[config.mk]
export PLATFORM = asap7
export DESIGN_NAME = pc_call_stack
export DESIGN_NICKNAME = d
export VERILOG_FILES = /design/src/rtl/pc_pkg.sv /design/src/rtl/lifo_stack.sv /design/src/rtl/pc_call_stack.sv
export SDC_FILE = /design/constraint.sdc
export NUM_CORES = 1
export LEC_CHECK = 0
export BUFFER_PORTS_ARGS = -buffer_cell BUFx2_ASAP7_75t_R
export CAP_MARGIN = 20
export CORE_ASPECT_RATIO = 0.7
export CORE_MARGIN = 1
export CORE_UTILIZATION = 57
export CORNER = WC
export DETAILED_ROUTE_END_ITERATION = 8
export PLACE_DENSITY = 0.82
export RECOVER_POWER = 50
export SLEW_MARGIN = 20
export SYNTH_ARGS = -nofsm -noshare
export SYNTH_HDL_FRONTEND = slang
export SYNTH_SLANG_ARGS = --single-unit
[constraint.sdc]
# times in ps, capacitances in fF
create_clock -name i_Timming -period 450 [get_ports i_Timming]
set_clock_uncertainty 5 [all_clocks]
set_input_delay 67.5 -clock i_Timming [delete_from_list [all_inputs] [get_ports i_Timming]]
set_output_delay 67.5 -clock i_Timming [all_outputs]
set_load 0.5 [all_outputs]
[src/rtl/pc_pkg.sv]
// Shared types and helpers for the program counter / return-address stack.
package pc_pkg;

  // Default program address width
  localparam int PC_ADDR_W = 8;

  // Top-level sequencing state: RUN is normal, FAULT is absorbing until reset
  typedef enum logic {
    ST_RUN   = 1'b0,
    ST_FAULT = 1'b1
  } state_t;

  // Decoded command for this cycle, after priority resolution
  typedef enum logic [1:0] {
    CMD_INC  = 2'd0,
    CMD_JUMP = 2'd1,
    CMD_CALL = 2'd2,
    CMD_RET  = 2'd3
  } cmd_t;

  // Priority encoder: call beats return beats jump beats plain increment
  function automatic cmd_t decode_cmd(input logic call, input logic ret, input logic jump);
    cmd_t cmd;
    if (call) begin
      cmd = CMD_CALL;
    end else if (ret) begin
      cmd = CMD_RET;
    end else if (jump) begin
      cmd = CMD_JUMP;
    end else begin
      cmd = CMD_INC;
    end
    return cmd;
  endfunction

endpackage

[src/rtl/lifo_stack.sv]
// Fixed-depth LIFO of return addresses. Popped slots are cleared so that no
// stale address is ever observable. Push and pop are assumed pre-qualified by
// the owner, but over/underflow is still blocked locally.
module lifo_stack
  import pc_pkg::*;
#(
  parameter int WIDTH = PC_ADDR_W,
  parameter int DEPTH = 4,
  localparam int CNT_W = $clog2(DEPTH + 1)
) (
  input  logic             clk,
  input  logic             rst,
  input  logic             push,
  input  logic             pop,
  input  logic [WIDTH-1:0] din,
  output logic [WIDTH-1:0] top,
  output logic [CNT_W-1:0] count,
  output logic             full,
  output logic             empty
);

  logic [WIDTH-1:0] mem_r [DEPTH];
  logic [CNT_W-1:0] count_r;
  logic             full_s;
  logic             empty_s;
  logic             push_ok_s;
  logic             pop_ok_s;
  logic [WIDTH-1:0] top_s;

  // Occupancy flags and qualified push/pop (push wins if both arrive)
  always_comb begin
    full_s    = (count_r == CNT_W'(DEPTH));
    empty_s   = (count_r == {CNT_W{1'b0}});
    push_ok_s = push && !full_s;
    pop_ok_s  = pop && !empty_s && !push;
  end

  // Top-of-stack selection; reads zero when the stack is empty
  always_comb begin
    top_s = {WIDTH{1'b0}};
    for (int i = 0; i < DEPTH; i++) begin
      if (count_r == CNT_W'(i + 1)) begin
        top_s = mem_r[i];
      end else begin
        top_s = top_s;
      end
    end
  end

  // Entry storage: write on push at the free slot, clear the slot on pop
  always_ff @(posedge clk or posedge rst) begin
    if (rst) begin
      for (int i = 0; i < DEPTH; i++) begin
        mem_r[i] <= {WIDTH{1'b0}};
      end
    end else begin
      for (int i = 0; i < DEPTH; i++) begin
        if (push_ok_s && (count_r == CNT_W'(i))) begin
          mem_r[i] <= din;
        end else if (pop_ok_s && (count_r == CNT_W'(i + 1))) begin
          mem_r[i] <= {WIDTH{1'b0}};
        end else begin
          mem_r[i] <= mem_r[i];
        end
      end
    end
  end

  // Occupancy counter
  always_ff @(posedge clk or posedge rst) begin
    if (rst) begin
      count_r <= {CNT_W{1'b0}};
    end else if (push_ok_s) begin
      count_r <= count_r + {{(CNT_W-1){1'b0}}, 1'b1};
    end else if (pop_ok_s) begin
      count_r <= count_r - {{(CNT_W-1){1'b0}}, 1'b1};
    end else begin
      count_r <= count_r;
    end
  end

  assign top   = top_s;
  assign count = count_r;
  assign full  = full_s;
  assign empty = empty_s;

endmodule

[src/rtl/pc_call_stack.sv]
// Program counter with hardware return-address stack. Handles increment,
// jump, call and return; any stack overflow/underflow parks the block in a
// sticky FAULT state where everything is frozen until reset.
module pc_call_stack
  import pc_pkg::*;
#(
  parameter int              ADDR_W      = PC_ADDR_W,
  parameter int              STACK_DEPTH = 4,
  parameter logic [ADDR_W-1:0] RESET_ADDR = {ADDR_W{1'b0}},
  localparam int             DEPTH_W     = $clog2(STACK_DEPTH + 1)
) (
  input  logic               i_Timming,
  input  logic               i_Rst,
  input  logic               i_Enable,
  input  logic               i_Jump,
  input  logic               i_Call,
  input  logic               i_Ret,
  input  logic [ADDR_W-1:0]  i_Target,
  output logic [ADDR_W-1:0]  o_Fetch,
  output logic [ADDR_W-1:0]  o_Stack,
  output logic [DEPTH_W-1:0] o_Depth,
  output logic               o_Full,
  output logic               o_Empty,
  output logic               o_Fault
);

  localparam logic [ADDR_W-1:0] PC_ONE = {{(ADDR_W-1){1'b0}}, 1'b1};

  state_t             state_r;
  state_t             state_nxt_s;
  logic [ADDR_W-1:0]  pc_r;
  logic [ADDR_W-1:0]  pc_nxt_s;
  logic [ADDR_W-1:0]  ret_addr_s;
  cmd_t               cmd_s;
  logic               push_s;
  logic               pop_s;
  logic [ADDR_W-1:0]  stk_top_s;
  logic [DEPTH_W-1:0] stk_count_s;
  logic               stk_full_s;
  logic               stk_empty_s;

  lifo_stack #(
    .WIDTH (ADDR_W),
    .DEPTH (STACK_DEPTH)
  ) u_stack (
    .clk   (i_Timming),
    .rst   (i_Rst),
    .push  (push_s),
    .pop   (pop_s),
    .din   (ret_addr_s),
    .top   (stk_top_s),
    .count (stk_count_s),
    .full  (stk_full_s),
    .empty (stk_empty_s)
  );

  // Command decode and next-state / next-PC logic
  always_comb begin
    cmd_s       = decode_cmd(i_Call, i_Ret, i_Jump);
    ret_addr_s  = pc_r + PC_ONE;
    pc_nxt_s    = pc_r;
    state_nxt_s = state_r;
    push_s      = 1'b0;
    pop_s       = 1'b0;
    case (state_r)
      ST_RUN: begin
        if (i_Enable) begin
          case (cmd_s)
            CMD_CALL: begin
              if (stk_full_s) begin
                state_nxt_s = ST_FAULT;
              end else begin
                push_s   = 1'b1;
                pc_nxt_s = i_Target;
              end
            end
            CMD_RET: begin
              if (stk_empty_s) begin
                state_nxt_s = ST_FAULT;
              end else begin
                pop_s    = 1'b1;
                pc_nxt_s = stk_top_s;
              end
            end
            CMD_JUMP: begin
              pc_nxt_s = i_Target;
            end
            CMD_INC: begin
              pc_nxt_s = pc_r + PC_ONE;
            end
            default: begin
              state_nxt_s = ST_FAULT;
            end
          endcase
        end else begin
          pc_nxt_s = pc_r;
        end
      end
      ST_FAULT: begin
        state_nxt_s = ST_FAULT;
      end
      default: begin
        state_nxt_s = ST_FAULT;
      end
    endcase
  end

  // State and PC registers
  always_ff @(posedge i_Timming or posedge i_Rst) begin
    if (i_Rst) begin
      state_r <= ST_RUN;
      pc_r    <= RESET_ADDR;
    end else begin
      state_r <= state_nxt_s;
      pc_r    <= pc_nxt_s;
    end
  end

  assign o_Fetch = pc_r;
  assign o_Stack = stk_top_s;
  assign o_Depth = stk_count_s;
  assign o_Full  = stk_full_s;
  assign o_Empty = stk_empty_s;
  assign o_Fault = (state_r == ST_FAULT);

endmodule

* After elaboration in Yosys (flattened, before gate mapping) *
Cells that the tools add are included.

cells by class
  $add $sub $neg = 3
  eq/ne operators = 9
  muxes and demuxes = 33
  bitwise gates (word level) = 1
  reductions and logical operators = 22

operators by type and width
  operator                                          count
  two-way mux 8 bit                                 14
  case mux 8 bit (4 select lines)                   1
  two-way mux 1 bit                                 12
  logical AND 1 bit                                 11
  nonzero test 2 bit                                5
  adder 8 x 1 -> 8 bit, second input constant       1
  == test 3 x 2 -> 1 bit, second input constant     2
  two-way mux 3 bit                                 2
  == test 2 bit, second input constant              2
  two-way mux 2 bit                                 2
  inequality test 2 bit, second input constant      2
  case mux 1 bit (2 select lines)                   2
  AND reduction 4 bit                               1
  adder 3 x 1 -> 3 bit, second input constant       1
  == test 3 x 1 -> 1 bit, second input constant     1
  == test 3 bit, second input constant              1
  zero test 1 bit                                   3
  zero test 3 bit                                   1
  subtractor 3 x 1 -> 3 bit, second input constant  1
  == test 2 x 1 -> 1 bit, second input constant     1
  zero test 2 bit                                   1
  inverter 1 bit                                    1

word-level totals
  register bits = 44
  bits of input ports = 14
  output and inout bits = 22

* Longest topological paths before layout *
Gate-level depths: netlist of the first run.

  depth after elaboration = 12
  depth in mapped cells = 8

* By module *
Synthesis of the first run repeated with hierarchy kept, for this count alone.

unflattened totals
  cell total of the unflattened synthesis = 271
  area, all modules = 39.264 um^2

modules (own cells, without submodules)
  module         times used  cells an instance  area each (um^2)  sequential area each (um^2)
  lifo_stack     1           185                27.862            13.268
  pc_call_stack  1           86                 11.402            3.412

* Worst setup path before layout of the first run *
Ideal clock, no wire load.

  path kind = flip-flop to flip-flop
  start = register pc_r[0], in the netlist o_Fetch[0]
  end = register pc_r[7], in the netlist o_Fetch[7]
  setup time = 34.6 ps
  arrival = 375.6 ps
  data required time = 410.4 ps
  path slack = 34.8 ps
  stages on the path, launching flop included = 7
  path buffers = 1
  clock period less this slack = 415.2 ps
  path through = DFFASRHQNx1 > BUFx6f > OR4x1 > OR4x1 > XNOR2x1 > NOR2x1 > OA31x2

on the way
  longest elaborated chain between the ends = 2

ends and longest elaborated chain
  what                             line                  RTL
  from (decl)                      pc_call_stack.sv:31   logic [ADDR_W-1:0] pc_r;
  from (signal assigned)           pc_call_stack.sv:115  pc_r <= pc_nxt_s;
  adder 8 x 1 -> 8 bit             pc_call_stack.sv:89   pc_nxt_s = pc_r + PC_ONE;
  case mux 8 bit (4 select lines)  pc_call_stack.sv:68   case (cmd_s)

Every way passes these cells.
A chain may end at the register's enable or synchronous reset.

* Final worst setup path of the first run *
  start = register u_stack.count_r[0], in the netlist u_stack.count[0]
  end = output port o_Stack[2]

on the way
  longest elaborated chain between the ends = 5

ends and longest elaborated chain
  what                            line                 RTL
  from (decl)                     lifo_stack.sv:23     logic [CNT_W-1:0] count_r;
  from (signal assigned)          lifo_stack.sv:72     count_r <= {CNT_W{1'b0}};
  from (signal assigned)          lifo_stack.sv:74     count_r <= count_r + {{(CNT_W-1){1'b0}}, 1'b1};
  from (signal assigned)          lifo_stack.sv:76     count_r <= count_r - {{(CNT_W-1){1'b0}}, 1'b1};
  == test 3 x 1 -> 1 bit          lifo_stack.sv:42     if (count_r == CNT_W'(i + 1)) begin
  two-way mux 8 bit (3 in a row)  lifo_stack.sv:42
  two-way mux 8 bit *             lifo_stack.sv:42
  to (decl)                       pc_call_stack.sv:20  output logic [ADDR_W-1:0] o_Stack,

Every way passes the cells marked *; elsewhere a longest branch is shown, timed or not.

==> metrics.txt, run 1 <==
status finished, violations left; violated checks negative setup slack; core area 65.6 um^2; number of antenna diodes 0; CTS root buf BUFx2; DP Wirelength 640 um; hold_sp i_Target[0]; max_cap viols 0; site row count 25; fraction of layout instances using a drive strength above 1 35.2%; vias in the first global route 2,659; post-synth cell types 33; RSZ-0062 raised after global routing yes; Vias 3,052; Tcrit/Tclk final 113%; IO Pins 36; slew of the pin with the lowest slew margin 266 ps; DRT M2 WL 291 um; # port buffers 35; fillers 323; GRT Util Overall 10.5%; flops & latches, synth 44; M4 routed WL 155 um; final net count 378; gpl congestion 0.608; Setup crit start u_stack.count[0]$_DFFE_PP0P_; Mean Syn Cell Area 0.150 um^2; Design Power 0.000556 W; total grt overflow 0; min Tclk post-route 509 ps; crit-path max FO 5; Post-Layout Cell Count 414; Worst VDD drop 4.50 mV; Setup Total Neg Slack -431 ps; DR WL/cell 2.15 um; Max Clk Rate 1.96 GHz; Max Root-Sink Buffers 2; Final Core Density 72.3%; first-pass GRT wire length 1370 um; Setup CP Type reg2out; die width 11.8 um; DRT Wirelength 889 um; Synth Cell Area 38.3 um^2; remaining antenna violation count 0; TritonCTS buffer count 5; initial drt markers 50; Max Slew Vio Count 0; P_leak 460 nW; Async SR Flop Fraction 100%; DRC viols 0; worst hold path type in2reg; # clock sinks 44; H-Tree Depth 2; sequential area share after synthesis 43.5%; Initial Util 58.4%; drt first pass iters 3; pwr dens 11,700 nW/um^2; hold depth 3; CTS clk-pin slew, worst paths 65 ps; largest net degree at the start of global routing 25; M3 routed WL 424 um; Top FF cell, synth DFFASRHQNx1; die height 8.86 um; synthesis-to-layout area growth 23.8%; worst r2r src u_stack.count[1]$_DFFE_PP0P_; Register-to-Register Path Depth 9; CTS tree built; final hold vios 0; Rel. slew slack 16.7%; Vias/cell 7.37; critical path capture point type output port; dpl cells 385; Worst setup SP type register; setup violators final 9; Mapped Cells 255; Clk Latency, worst-skew pair 83 ps; Yosys Warn Count 1; worst endpoint required time 378 ps; Final WS setup -59.0 ps; Worst Path Arrival 436 ps; die area 104 um^2
-- Yosys cell counts (3+ instances only) --
cell type	n	area, um^2
OR4x1	8	0.816
AND3x1	7	0.612
NAND2x1	24	2.10
NOR2x1	4	0.350
AO32x1	4	0.467
OA31x2	4	0.875
AND2x2	8	0.700
OAI22x1	35	5.10
INVx2	3	0.175
OAI21x1	3	0.350
AOI22x1	3	0.437
XNOR2x2	4	0.642
BUFx2	8	0.583
BUFx3	9	0.787
DFFASRHQNx1	44	16.7
OA21x2	5	0.510
OA211x2	3	0.350
OR2x2	6	0.525
AO21x1	17	1.49
INVx1	26	1.14
OR3x1	12	1.05
-- per-layer routing --
layer	up-vias	track usage, %	part of all wire (%)
M1	1079	-	-
M2	1655	24.8	33
M3	293	20.1	48
M4	25	4.45	17
M5	0	1.76	1.9
M6	0	0	0
M7	-	0	0
-- worst paths after layout --
kind,end,slack (ps)
min,o_Fetch[0]$_DFFE_PP0P_,4
max in group asynchronous,o_Fetch[2]$_DFFE_PP0P_,176
min reg2reg,u_stack.mem_r[27]$_DFFE_PP0P_,77
max reg2reg,o_Fetch[6]$_DFFE_PP0P_,-5
min in group asynchronous,u_stack.mem_r[21]$_DFFE_PP0P_,63
max,o_Stack[2],-59
-- kinds of logic after synthesis --
family          count (synthesis)  share of synthesized area, %
xor+xnor                        6                          2.59
compound gates                 83                          28.7
simple gates                   73                          17.3
buf+inv                        48                          7.77
flops                          44                          43.5
other cells                     1                         0.114
-- state kept, by name, indices dropped and copies added, names as in the netlist --
signal and cells:
u_stack.count 3, o_Fault 1, o_Fetch 8, u_stack.mem_r 32
-- power by group --
| part | leakage [nW] | internal, W | switching, W | total, W |
|---|---|---|---|---|
| clock | 10.4 | 0.0000173 | 0.0000295 | 0.0000468 |
| combinational | 333 | 0.000159 | 0.000150 | 0.000308 |
| sequential | 117 | 0.000158 | 0.0000416 | 0.000200 |
| total | 460 | 0.000334 | 0.000221 | 0.000556 |
-- worst max-delay path, cell delays in order (launching register included) --
cell and delay (ps):
DFFASRHQNx1 132, NAND2x1 41, OR2x2 46, INVx3 17
AO32x1 52, OR2x2 38, BUFx3 26
-- cell usage in the layout, fill, tap and decap left out, types with 5 or more instances in the layout --
cell type / n
OA21x2: 5
OR2x2: 6
AND3x1: 7
OAI22x1: 35
TIEHIx1: 44
DFFASRHQNx1: 44
NAND2x1: 23
OR4x1: 8
AO21x1: 15
INVx1: 24
BUFx2: 62
BUFx3: 15
OR3x1: 12
-- stage by stage --
| step | hold slack (ps) | area, um^2 | setup WS [ps] |
|---|---|---|---|
| 6_report | 4.06 | 47.4 | -59.0 |
| 5_1_grt | 2.09 | 47.4 | -68.0 |
| 4_1_cts | 4.16 | 46.9 | -47.2 |
| 3_5_place_dp | 78.2 | 44.2 | 24.9 |
| 3_3_place_gp | 77.6 | 44.2 | 31.6 |
| 2_1_floorplan | 74.0 | 40.2 | 34.8 |
-- cell type report --
cell class	instances	area [um^2]	area share (%)
Clock buffer	6	0.569	1.20
Multi-Input combinational cell	162	19.0	40.1
Sequential cell	44	16.7	35.2
Tie cell	44	1.92	4.06
Timing Repair Buffer	78	6.28	13.3
Clock inverter	1	0.0875	0.185
Inverter	29	1.41	2.98
Tap cell	50	1.46	3.08
-- what timing repair did --
item / in CTS / in global routing
endpoints found under the setup margin: 8 / 34
setup buffers: 17 / 7
pin swaps: 22 / 6
gates cloned: 1 / 0
hold buffers: 1 / 0
hold endpoints to repair: 14 / 0
resized for setup: 29 / 12
Power figures use the tool's default switching activity.
==> run 2: changes to the inputs <==
Settings changed: CAP_MARGIN 20 to unset, SLEW_MARGIN 20 to 40.
Clock period 450 ps to 560 ps, I/O delays scaled along.
==> metrics.txt, run 2 (synthesis results as in run 1) <==
worst endpoint required time 471 ps; Design Power 0.000401 W; Register-to-Register Path Depth 6; Initial Util 58.4%; Max Root-Sink Buffers 2; core area 65.6 um^2; vias in the first global route 2,501; Final Core Density 67.4%; r2r endpoint o_Fetch[5]$_DFFE_PP0P_; Max Clk Rate 1.85 GHz; commonest non-fill, non-tap cell in the layout BUFx2; gpl congestion 0.590; Setup Total Neg Slack 0 ps; # clock sinks 44; RSZ-0062 raised after global routing no; DRC viols 0; Int Power 0.000237 W; Setup CP Type reg2out; worst hold path type in2reg; hold_buf cts 0; IO Pins 36; Worst VDD drop 3.81 mV; Largest register FFs 32; number of antenna diodes 0; setup violators final 0; Worst setup SP type register; largest net degree at the start of global routing 37; crit-path max FO 11; total grt overflow 0; WHS Endpoint o_Fetch[0]$_DFFE_PP0P_; Rel. slew slack -45.4%; drt first pass iters 4; design area 44.2 um^2; Vias/cell 7.37; critical path capture point type output port; status finished, violations left; Clk Latency, worst-skew pair 85 ps; max_cap viols 0; die area 104 um^2; slew of the pin with the lowest slew margin 465 ps; hold depth 3; site row count 25; synthesis-to-layout area growth 15.4%; Vias 2,829; critical path's slowest cell DFFASRHQNx1; H-Tree Depth 2; Flop pwr share 40.4%; min Tclk post-route 540 ps; DP Area 43.2 um^2; DRT Wirelength 802 um; R2R setup slack 86 ps; # port buffers 35; P_leak 390 nW; CTS tree built; remaining antenna violation count 0; die width 11.8 um; fraction of layout instances using a drive strength above 1 27.5%; Most flops, register u_stack.mem_r; die height 8.86 um; TritonCTS buffer count 5; clock share of power 9.6%; Final WS setup 20.1 ps; final hold vios 0; Max Slew Vio Count 37; DP Wirelength 612 um; commonest non-fill, non-tap cells in the layout 48 x BUFx2, 44 x DFFASRHQNx1, 44 x TIEHIx1; pwr dens 9080 nW/um^2; hold_sp i_Target[0]; Top Family by Delay on Critical Path flip-flops; violated checks max-slew violations; final net count 347; Tcrit/Tclk final 96.4%; CP cell instances BUFx2 > AND2x2 > AO21x1 > OR3x1 > NAND2x1 > BUFx2; initial drt markers 71; CTS clk-pin slew, worst paths 66 ps; WP buf/inv 2; fillers 353; dpl ws 99.1 ps; Worst Path Arrival 451 ps; GRT Util Overall 9.85%; worst r2r src u_stack.count[2]$_DFFE_PP0P_; DR WL/cell 2.09 um; first-pass GRT wire length 1280 um; CP max stage delay 124 ps; CTS root buf BUFx2; Switch Pwr 0.000164 W; Sw Share 40.8%; Comb pwr share 50.0%; CP most frequent cell BUFx2
[run 2: cell type report]
cell class	count	area [um^2]	area share, %
clock buffers	6	0.539	1.22
multi-input cells	162	18.6	42.1
inverters	29	1.33	3.00
flip-flops and latches	44	16.7	37.7
clock inverters	2	0.175	0.396
repair buffers	47	3.48	7.89
tie cells	44	1.92	4.35
well taps	50	1.46	3.30
[run 2: worst max-delay path by stage]
stage,start,endpoint,slack [ps],cells past startpoint
after floorplan,o_Fetch[0]$_DFFE_PP0P_,o_Fetch[7]$_DFFE_PP0P_,145,6
after global placement,u_stack.count[1]$_DFFE_PP0P_,o_Stack[7],101,6
after detailed placement,u_stack.count[1]$_DFFE_PP0P_,o_Stack[0],99,6
after CTS,u_stack.count[0]$_DFFE_PP0P_,o_Stack[7],7,5
after global routing,u_stack.count[1]$_DFFE_PP0P_,o_Stack[0],2,6
final,u_stack.count[1]$_DFFE_PP0P_,o_Stack[0],20,6
[run 2: metal layers]
layer | wire length [um] | vias up | GRT usage, % | part of all wire, %
M1 | - | 1017 | - | -
M2 | 303 | 1560 | 24.9 | 38
M3 | 362 | 223 | 18.1 | 45
M4 | 115 | 29 | 3.06 | 14
M5 | 20 | 0 | 2.24 | 2.5
M6 | 0 | 0 | 0 | 0
M7 | 0 | - | 0 | 0
[run 2: worst register-to-register path: stages (launching register included)]
cell	delay (ps)
DFFASRHQNx1	109
INVx1	75
AND4x1	68
OR3x1	27
BUFx2	73
AO21x1	51
OA31x2	39
[run 2: power by group through the flow]
stage	Combinational (W)	Sequential (W)	Clock, W
global placement	0.000194	0.000164	0
global route	0.000211	0.000165	0.0000409
floorplan	0.000162	0.000157	0
detailed placement	0.000196	0.000164	0
finish	0.000201	0.000162	0.0000386
CTS	0.000199	0.000162	0.0000387
[run 2: through the flow]
| step | hold slack [ps] | cells |
|---|---|---|
| 4_1_cts | 20.3 | 383 |
| 3_3_place_gp | 77.5 | 371 |
| 2_1_floorplan | 74.0 | 298 |
| 3_5_place_dp | 77.7 | 373 |
| 5_1_grt | 18.0 | 384 |
| 6_report | 19.6 | 384 |
[run 2: timing repair]
item / 4_1_cts / 5_1_grt
setup endpoints to repair: 4 / 3
resized for setup: 0 / 2
setup buffers: 2 / 1
pin swaps: 0 / 1
